### config.mk
export PLATFORM = ihp-sg13g2
export DESIGN_NAME = ras_ckpt_stack
export DESIGN_NICKNAME = d
export VERILOG_FILES = /design/src/rtl/ras_ckpt_stack.sv
export SDC_FILE = /design/constraint.sdc
export NUM_CORES = 1
export LEC_CHECK = 0
export ABC_AREA = 1
export CORE_MARGIN = 20
export CORE_UTILIZATION = 45
export DETAILED_ROUTE_END_ITERATION = 8
export DONT_BUFFER_PORTS = 1
export PLACE_DENSITY_LB_ADDON = 0.2
export SYNTH_ARGS = -nofsm -noshare
export SYNTH_HDL_FRONTEND = slang
export SYNTH_SLANG_ARGS = --single-unit
### constraint.sdc
create_clock -name clk_i -period 7 [get_ports clk_i]
set_clock_uncertainty 0.05 [all_clocks]
set_input_delay 0.35 -clock clk_i [delete_from_list [all_inputs] [get_ports clk_i]]
set_output_delay 0.35 -clock clk_i [all_outputs]
set_load 0.005 [all_outputs]
### src/rtl/ras_ckpt_stack.sv
// Return-address stack on a circular buffer with checkpoint slots
// that let a mispredicted path roll the stack back to a saved state.
module ras_ckpt_stack #(
    parameter  int DEPTH   = 4,
    parameter  int ADDR_W  = 32,
    parameter  int NR_CKPT = 2,
    localparam int CW      = (NR_CKPT > 1) ? $clog2(NR_CKPT) : 1,
    localparam int PW      = $clog2(DEPTH),
    localparam int NW      = $clog2(DEPTH + 1)
) (
    input  logic              clk_i,
    input  logic              rst_i,
    input  logic              flush_i,
    input  logic              push_i,
    input  logic [ADDR_W-1:0] push_addr_i,
    input  logic              pop_i,
    output logic              top_valid_o,
    output logic [ADDR_W-1:0] top_addr_o,
    output logic [NW-1:0]     count_o,
    input  logic              ckpt_i,
    output logic              ckpt_ready_o,
    output logic [CW-1:0]     ckpt_id_o,
    input  logic              release_i,
    input  logic [CW-1:0]     release_id_i,
    input  logic              restore_i,
    input  logic [CW-1:0]     restore_id_i
);

    logic [ADDR_W-1:0]  mem [DEPTH];
    logic [PW-1:0]      tos;
    logic [NW-1:0]      cnt;
    logic [NR_CKPT-1:0] busy;

    logic [PW-1:0]      sv_tos [NR_CKPT];
    logic [NW-1:0]      sv_cnt [NR_CKPT];
    logic [ADDR_W-1:0]  sv_top [NR_CKPT];

    logic [PW-1:0]      tos_nx;
    logic [NW-1:0]      cnt_nx;
    logic               wr_en;
    logic [PW-1:0]      wr_idx;
    logic [ADDR_W-1:0]  wr_data;
    logic               rid_ok;
    logic               lid_ok;
    logic               rest_ok;
    logic               alloc;

    assign top_valid_o = (cnt != '0);
    assign top_addr_o  = mem[tos];
    assign count_o     = cnt;

    assign rid_ok  = int'(restore_id_i) < NR_CKPT;
    assign lid_ok  = int'(release_id_i) < NR_CKPT;
    assign rest_ok = restore_i && rid_ok && busy[restore_id_i];
    assign alloc   = ckpt_i && ckpt_ready_o;

    // Lowest free slot wins; the loop walks downward so the last hit is lowest.
    always_comb begin
        ckpt_ready_o = 1'b0;
        ckpt_id_o    = '0;
        for (int i = NR_CKPT - 1; i >= 0; i--) begin
            if (!busy[i]) begin
                ckpt_ready_o = 1'b1;
                ckpt_id_o    = CW'(i);
            end
        end
    end

    always_comb begin
        tos_nx  = tos;
        cnt_nx  = cnt;
        wr_en   = 1'b0;
        wr_idx  = tos;
        wr_data = push_addr_i;
        if (flush_i) begin
            tos_nx = '0;
            cnt_nx = '0;
        end else if (rest_ok) begin
            tos_nx  = sv_tos[restore_id_i];
            cnt_nx  = sv_cnt[restore_id_i];
            wr_en   = 1'b1;
            wr_idx  = sv_tos[restore_id_i];
            wr_data = sv_top[restore_id_i];
        end else if (push_i && pop_i && cnt != '0) begin
            wr_en = 1'b1;
        end else if (push_i) begin
            tos_nx = tos + 1'b1;
            wr_en  = 1'b1;
            wr_idx = tos + 1'b1;
            if (cnt != NW'(DEPTH)) begin
                cnt_nx = cnt + 1'b1;
            end
        end else if (pop_i && cnt != '0) begin
            tos_nx = tos - 1'b1;
            cnt_nx = cnt - 1'b1;
        end
    end

    always_ff @(posedge clk_i or posedge rst_i) begin
        if (rst_i) begin
            tos  <= '0;
            cnt  <= '0;
            busy <= '0;
            for (int i = 0; i < DEPTH; i++) begin
                mem[i] <= '0;
            end
            for (int i = 0; i < NR_CKPT; i++) begin
                sv_tos[i] <= '0;
                sv_cnt[i] <= '0;
                sv_top[i] <= '0;
            end
        end else begin
            tos <= tos_nx;
            cnt <= cnt_nx;
            if (wr_en) begin
                mem[wr_idx] <= wr_data;
            end
            if (flush_i) begin
                busy <= '0;
            end else begin
                if (release_i && lid_ok) begin
                    busy[release_id_i] <= 1'b0;
                end
                // Allocation is written last so it overrides a same-slot release.
                if (alloc) begin
                    busy[ckpt_id_o]   <= 1'b1;
                    sv_tos[ckpt_id_o] <= tos;
                    sv_cnt[ckpt_id_o] <= cnt;
                    sv_top[ckpt_id_o] <= mem[tos];
                end
            end
        end
    end

endmodule

==> run metrics, run 1 <==
CTS buffer count 32; GRT Overall Usage under 10%; core area 42,330 sq um; drt pass-1 iters 4; peak supply drop 0.002589 V; I/O pin count 80; DR WL Metal3 16,780 microns; RR Startpoint count_o[0]$_DFFE_PP0P_; GP Congestion 0.4936; via count 8,241; cell area after placement 19,450 sq um; crit path capture top_addr_o[11]; htree depth 2; slowest stage cell on the critical path o21ai_1; largest net degree at the start of global routing 77; ANT cells 0; setup bufs post-CTS 0; gr ovfl total 0; antenna violations before repair 0; Worst Hold Class in -> reg; Netlist cell types 24; CP Data Required Time 6.60 ns; Final ANT Viol Nets 0; minimum clock period 2.335 ns; Die Ht 247.7 microns; DRC 0; GR Util Metal3 13.12%; CTS Hold Bufs 0; reg-to-reg endpoint mem[75]$_DFFE_PP0P_; outcome finished clean; DR WL Metal4 682 microns; Post-Syn Area 19,420 sq um; Final setup viols 0; Metal2 Use GR a little under a fifth; width of the die 247.7 microns; Final Hold Fails 0; RSZ-0062 raised after global routing no; proportion of layout cells with a drive suffix above 1 3.684%; reg2reg setup slack 4.71 ns; r2r worst-path depth 15; final HPWL from detailed placement 27,740 microns; max-fanout violation count 0; die area ~61,000 sq um; clock root cell buf_8; Synth Flop Type dfrbpq_1; crit-path most repeated cell buf_1; NumNets Final 1,371; Max FO, Critical Path 8; GRT Max-Usage Layer Metal2; fin area 20,890 sq um; maximum root-to-sink buffer count 3; P_leak 1443 nW; Worst Setup End Kind primary output; GR Metal4 Demand/Resource 0%; most common cell after layout, fill and taps aside nand2_1; Synth-to-Final Area Change 7.587%; effective utilization at floorplan between 40 and 50%; DR WL/cell 27.17 microns; most frequent cells in the layout nand2_1, dfrbpq_1, o21ai_1; Vias/cell 6.196; synthesized instance count 1,242; Synth Register Bits around 210; Final Max Tran Viols 0; TritonCTS clock tree done; routed wire length approximately 36,000 microns; Synthesized Nets between 1k and 1.5k; Setup crit start kind register; Tcrit/Tclk final approximately a third; total of warnings raised by yosys 1; Clock transition at path regs 0.03 ns; post-synthesis sequential area ratio 52.73%; WHS 0.1771 ns; Filler cells ~2.5k; DR iter-0 viols 265; Setup crit start tos[0]$_DFFE_PP0P_; vias in the first global route 8,676; tap cells 0; worst setup path class reg -> out; port bufs 0; DRT Metal2 WL 18,640 microns; Syn Area/Cell 15.63 sq um; CP peak stage delay 0.24 ns; first-pass GRT wire length around 57,000 microns; site row count 54; Slew @ Worst Pin 0.3502 ns; PD cells approximately 220 nW/um^2; critical path arrival 1.93 ns; Max Freq 428.3 MHz; crit-path cells buf_1, inv_1, buf_1, buf_1, buf_1, buf_1, o21ai_1, o21ai_1; # clock sinks 209; Worst-Skew Late Latency 0.30 ns; worst relative slew slack between 80% and 90%; max cap viols 0; cts repair resizes 0; post-route setup TNS 0 ns
report_power, final:
group	switching, mW	internal [mW]
Clock	0.344	0.651
Sequential	0.162	2.36
Combinational	0.638	0.352
Total	1.14	3.36
layout make-up:
cell class              count  area (sq um)  area share [%]
clock buffers              34          1433           6.861
repair buffers            144          1045           5.003
flip-flops and latches    209         10240           49.01
clock inverters             1         5.443         0.02606
multi-input cells         858          7709           36.90
inverters                  84         459.0           2.197
how the worst min path moves through the flow:
stage,start,end,slack (ns),depth (start not counted)
floorplan,mem[100]$_DFFE_PP0P_,mem[100]$_DFFE_PP0P_,0.21,2
global route,release_id_i,busy[0]$_DFF_PP0_,0.14,2
detailed placement,mem[58]$_DFFE_PP0P_,mem[58]$_DFFE_PP0P_,0.23,2
global placement,mem[62]$_DFFE_PP0P_,mem[62]$_DFFE_PP0P_,0.23,2
CTS,release_id_i,busy[0]$_DFF_PP0_,0.15,2
finish,release_id_i,busy[0]$_DFF_PP0_,0.18,2
registers in the layout, indices dropped and copies added, names as in the netlist:
name	flops
busy	2
count_o	3
mem	128
sv_cnt	6
sv_top	64
sv_tos	4
tos	2
logic make-up (layout without fill, tap and decap cells):
group,count (synthesis),in the layout,share of synthesized area (%)
simple gates,571,571,23.08
mux,65,65,6.074
compound gates,216,216,10.10
xor+xnor,6,6,0.4485
buf+inv,175,263,7.569
flops,209,209,52.73
per-stage QoR:
stage | utilization, % | cells | worst slack (ns) | total power, mW
6_report | 49.36 | 1330 | 4.665 | 4.507
5_1_grt | 49.36 | 1330 | 4.404 | 4.759
4_1_cts | 49.36 | 1330 | 4.581 | 4.541
3_5_place_dp | 45.96 | 1295 | 4.658 | 3.537
3_3_place_gp | 45.96 | 1295 | 4.700 | 3.517
2_1_floorplan | - | 1242 | 2.851 | 3.287
worst max-delay path: cells and delay by family (launching register included):
family	cells	cell delay, ns
compound gates	2	0.32
buf+inv	6	1.13
flops	1	0.20
cells in the mapped netlist, types with 2 or more instances:
library cell	n	area, sq um
inv_1	83	451.8
dfrbpq_1	209	10240
nand3_1	143	1297
buf_1	35	254.0
nor2_2	5	54.43
buf_4	27	391.9
nor2b_1	5	45.36
a21oi_1	37	335.7
buf_2	22	199.6
buf_8	7	165.1
mux2_1	65	1179
nor2_1	42	304.8
nand2_1	363	2635
nand2b_1	2	18.14
xnor2_1	5	72.58
o21ai_1	178	1615
nand2_2	7	76.20
metal layers:
metal   vias up  part of all wire (%)
Metal5        -                  0.12
Metal4        2                   1.9
Metal3      106                    46
Metal2     3745                    52
Metal1     4388                     -
No activity file was read; power rests on OpenSTA's default activity.
==> run 2: changes to the inputs <==
Settings changed: ABC_AREA 1 to 0.
Clock period 7 ns to 2.01 ns, I/O delays scaled along.
==> run 2 against run 1 <==
  * Via count fell by 29%
  * Power rose to 3.4 times the previous value
  * Register-to-register slack got worse by 4.5 ns
  * Synthesized cell count fell by 41%
  * Worst setup slack got worse by 4.5 ns
  * Clock power rose to 3.5 times the previous value
  * Count of clock-buffer cells in the layout did not move
  * Largest power group unchanged
  * Highest routed layer is now Metal4
==> run metrics, run 2 <==
NumNets Final approximately 850; GRT Overall Usage 7.261%; Synth Flop Type dfrbpq_1; Final setup viols 0; outcome finished clean; Worst Setup End Kind register; Max FO, Critical Path 8; tap cells 0; port bufs 0; Synth-to-Final Area Change 8.360%; GR Util Metal3 12.31%; P_leak 1380 nW; effective utilization at floorplan 46.01%; Worst Hold Class in -> reg; WHS ~0.025 ns; crit path capture mem[13]$_DFFE_PP0P_; Metal2 Use GR roughly 17%; Final ANT Viol Nets 0; die area between 50,000 and 60,000 sq um; Filler cells 2,067; Clock transition at path regs 0.03 ns; most frequent cell after synthesis dfrbpq_1; minimum clock period around 1.8 ns; clock root cell buf_8; Slew @ Worst Pin 0.4322 ns; DRC 0; via count slightly below 6k; width of the die 240.3 microns; Die Ht 240.3 microns; largest net degree at the start of global routing 76; GP Congestion 0.4946; reg-to-reg endpoint mem[13]$_DFFE_PP0P_; RR Startpoint busy[1]$_DFF_PP0_; post-synthesis sequential area ratio 56.70%; DR iter-0 viols 264; GRT Max-Usage Layer Metal2; drt pass-1 iters 4; Final Max Tran Viols 0; PD cells 774.3 nW/um^2; hold depth 4; CP Data Required Time 2.14 ns; reg2reg setup slack 0.18 ns; routed wire length 31,660 microns; total of warnings raised by yosys 1; proportion of layout cells with a drive suffix above 1 7.891%; htree depth 2; Post-Syn Area about 18,000 sq um; storage element area around 10,000 sq um; worst relative slew slack between 80% and 90%; site row count 52; top post-synthesis cells by count dfrbpq_1, mux2_1, a21oi_1; antenna violations before repair 0; post-route setup TNS 0 ns; area of the multi-input gates 6955 sq um; peak supply drop around 0.0072 V; Final Hold Fails 0; vias in the first global route 6,578; Largest Register mem; Max Freq 546.1 MHz; Yosys top cell by area dfrbpq_1; synthesized instance count ~730; Synth Register Bits roughly 210; gr ovfl total 0; core area 39,250 sq um; TritonCTS clock tree done; most common cell after layout, fill and taps aside dfrbpq_1; maximum root-to-sink buffer count 3; Synth area leaders dfrbpq_1, mux2_1, mux4_1; Synth top area share a little under three fifths; total power 15.15 mW; Tcrit/Tclk final 91.10%; GR Metal4 Demand/Resource 0%; RSZ-0062 raised after global routing no; Syn Area/Cell about 25 sq um; most frequent cells in the layout dfrbpq_1, mux2_1, buf_1; # clock sinks approximately 210; I/O pin count 80; max cap viols 0; DR WL/cell a little under 40 microns; max reg flops 128; r2r worst-path depth 7; worst setup path class reg -> reg; Setup crit start busy[1]$_DFF_PP0_; Worst-Skew Late Latency around 0.3 ns; final HPWL from detailed placement approximately 23,000 microns; CTS buffer count 32; Netlist cell types 33; first-pass GRT wire length 49,300 microns; Vias/cell 7.205; critical path arrival about 2.0 ns; max-fanout violation count 0; ANT cells 0; Synthesized Nets 769; Setup crit start kind register; largest registers mem x128, sv_top x64, sv_cnt x6
==> run 2: cell types whose count changed in the layout (fill, tap and decap cells not counted), sizes merged, moves of 5 or more <==
cell	previous run	this run
o21ai	178	10
nor2b	6	37
nor3	0	5
mux4	0	32
inv	85	7
dlygate4sd3	0	8
nand3	143	2
mux2	65	209
a21oi	37	70
xnor2	5	0
buf	178	134
nand2	370	13
==> run 2: final cells by class <==
| cell class | instances | area share [%] |
|---|---|---|
| Clock inverter | 1 | 0.02782 |
| Timing Repair Buffer | 108 | 4.581 |
| Multi-Input combinational cell | 453 | 35.54 |
| Sequential cell | 209 | 52.33 |
| Inverter | 6 | 0.1947 |
| Clock buffer | 34 | 7.326 |
==> run 2: metal layers <==
layer	share of wire [%]	wire, microns
Metal2	52	16540
Metal5	0	0
Metal3	47	14890
Metal4	0.71	224
==> run 2: worst min path at each step <==
stage          startpoint                      to  slack, ns
2_1_floorplan   release_i       busy[0]$_DFF_PP0_       0.13
3_3_place_gp      flush_i  count_o[2]$_DFFE_PP0P_       0.14
3_5_place_dp      flush_i      tos[1]$_DFFE_PP0P_       0.14
4_1_cts         restore_i      tos[0]$_DFFE_PP0P_      0.001
5_1_grt            push_i  count_o[0]$_DFFE_PP0P_       0.02
6_report           push_i  count_o[0]$_DFFE_PP0P_       0.02
==> run 2: critical path: stages, from the launching register on <==
cell and delay (ns):
dfrbpq_1 0.24, mux2_2 0.18, and2_1 0.16, nor4_1 0.20, nor3_2 0.11, nand2b_1 0.37, buf_2 0.25, mux2_1 0.16
==> run 2: kinds of logic (layout without fill, tap and decap cells) <==
group	Yosys count	in the layout	synth area share (%)
AND/OR/NAND/NOR	124	124	6.059
multiplexers	241	241	27.82
AO/OA/AOI/OAI	88	88	4.602
buffers and inverters	65	149	4.813
flip-flops	209	209	56.70
==> run 2: per-stage QoR <==
stage | area (sq um) | setup WS, ns | cells | utilization, %
2_1_floorplan | 18060 | 0.5149 | 727 | -
3_3_place_gp | 17980 | 0.2143 | 767 | 45.82
3_5_place_dp | 17980 | 0.1539 | 767 | 45.82
4_1_cts | 19550 | 0.1403 | 810 | 49.82
5_1_grt | 19570 | 0.008814 | 811 | 49.85
6_report | 19570 | 0.1790 | 811 | 49.85
==> run 2: where the power goes <==
part	internal [mW]	switching [mW]
Sequential	8.30	0.649
Combinational	1.68	1.04
Clock	2.27	1.20
==> run 2: repair_timing <==
action | CTS | global route
setup buffers | 0 | 0
setup endpoints to repair | 0 | 1
endpoints found under the hold margin | 11 | 0
hold buffers | 8 | 0
resized for setup | 0 | 1
==> run 3: changes to the inputs <==
Settings changed: ABC_AREA 0 to 1.
==> run 3 against run 2 <==
  * Core utilization rose by 0.89 points
  * Power rose by 5.4%
  * Hold slack lost 0.0045 ns
  * Global-route usage rose by 0.85 points
  * Maximum frequency rose by 1.6%
  * Non-clock buffer count up 89
  * Cell area is 9.8% higher
  * Critical path type is now reg -> out
  * Critical endpoint is now top_addr_o[3]
  * Largest cell class unchanged
==> run metrics, run 3 (same netlist as run 1, synthesis figures left out) <==
Die Ht 247.7 microns; GRT Overall Usage 8.114%; worst relative slew slack 84.74%; max cap viols 0; Final Hold Fails 0; Max Freq 555.0 MHz; CP peak stage delay roughly 0.27 ns; Vias/cell 6.092; maximum root-to-sink buffer count 3; site row count 54; port bufs 0; minimum clock period 1.802 ns; Worst Hold Class in -> reg; die area 61,370 sq um; area of the multi-input gates 7709 sq um; NumNets Final 1,424; most frequent cells in the layout nand2_1, dfrbpq_1, o21ai_1; outcome finished clean; worst setup path class reg -> out; Filler cells about 2.4k; GR Metal4 Demand/Resource 0.06405%; Worst Path Buf+Inv 5; reg2reg setup slack ~0.30 ns; CTS buffer count 32; GR Util Metal3 13.18%; largest net degree at the start of global routing 77; I/O pin count 80; Final setup viols 0; DR WL/cell 27.39 microns; antenna violations before repair 0; Synth-to-Final Area Change 10.61%; # clock sinks 209; Slew @ Worst Pin 0.3827 ns; via count 8,425; Clock transition at path regs 0.03 ns; ANT cells 0; post-route setup TNS 0 ns; Worst Setup End Kind primary output; Tcrit/Tclk final between 80% and 90%; routed wire length 37,880 microns; proportion of layout cells with a drive suffix above 1 under 10%; largest registers mem x128, sv_top x64, sv_cnt x6; delay-heaviest family, CP buffers and inverters; crit-path most repeated cell buf_1; PD cells ~740 nW/um^2; most common cell after layout, fill and taps aside nand2_1; RSZ-0062 raised after global routing no; critical path arrival 1.65 ns; DR WL Metal3 around 17,000 microns; slowest stage cell on the critical path dfrbpq_1; crit-path cells inv_2, buf_2, buf_1, buf_1, o21ai_1, o21ai_1, buf_1; DRC 0; storage element area about 10,000 sq um; core area 42,330 sq um; clock root cell buf_8; Final Max Tran Viols 0; Core Util, Final 50.74%; DR WL Metal4 650 microns; first-pass GRT wire length 59,370 microns; DR iter-0 viols about 380; TritonCTS clock tree done; gr ovfl total 0; width of the die roughly 250 microns; Max FO, Critical Path 8; Setup crit start kind register; Final ANT Viol Nets 0; Worst-Skew Late Latency 0.31 ns; Metal2 Use GR around a fifth; GRT Max-Usage Layer Metal2; effective utilization at floorplan 45.88%; tap cells 0; CP Data Required Time 1.86 ns; final HPWL from detailed placement approximately 28,000 microns; max-fanout violation count 0; DRT Metal2 WL 20,530 microns; max reg flops 128; htree depth 2; Largest Register mem; peak supply drop 0.01364 V; vias in the first global route 8,774; P_leak ~1400 nW; GP Congestion 0.4873; drt pass-1 iters 4
## run 3: final timing paths
check	depth (start not counted)	to	start
worst max-delay path	7	top_addr_o[3]	tos[0]$_DFFE_PP0P_
worst min-delay path	3	mem[20]$_DFFE_PP0P_	push_addr_i[20]
worst max register to register	12	mem[72]$_DFFE_PP0P_	count_o[2]$_DFFE_PP0P_
worst min register to register	2	mem[108]$_DFFE_PP0P_	mem[108]$_DFFE_PP0P_
max in group asynchronous	4	mem[86]$_DFFE_PP0P_	rst_i
min in group asynchronous	2	mem[120]$_DFFE_PP0P_	rst_i
## run 3: timing repair
item | CTS | global route
setup buffers | 0 | 6
resized for setup | 0 | 3
hold buffers | 7 | 0
endpoints found under the hold margin | 10 | 0
setup endpoints to repair | 0 | 55
## run 3: layer usage
metal / vias to the layer above / part of all wire, %
Metal1: 4499 / -
Metal2: 3809 / 54
Metal3: 117 / 44
Metal4: 0 / 1.7
Metal5: - / 0
## run 3: cell type report
type                       count  area share [%]
sequential                   209           47.67
multi-input combinational    858           35.90
timing repair buffer         197           7.561
clock buffer                  34           6.674
inverter                      84           2.171
clock inverter                 1         0.02534
## run 3: worst reg2reg max path, delay by kind of cell, from the launching register on
kind	cells	stage delay (ns)
buffers and inverters	3	0.61
DFF	1	0.24
and+or+nand+nor	9	0.69
## run 3: metrics by stage
step / power [mW] / instance area [sq um] / hold slack (ns) / std cells / setup slack (ns)
after floorplan: 11.38 / 19420 / 0.1897 / 1242 / 0.7339
after global placement: 12.46 / 19860 / 0.1978 / 1335 / 0.1317
after detailed placement: 12.54 / 19860 / 0.2009 / 1335 / 0.06560
after CTS: 16.06 / 21410 / 0.0007749 / 1377 / 0.003396
after global routing: 16.81 / 21480 / 0.007911 / 1383 / 0.0005731
final: 15.97 / 21480 / 0.02040 / 1383 / 0.2080
## run 3: power by group
part	switching, mW	internal (mW)
sequential	0.565	8.21
clock	1.23	2.27
combinational	2.32	1.37
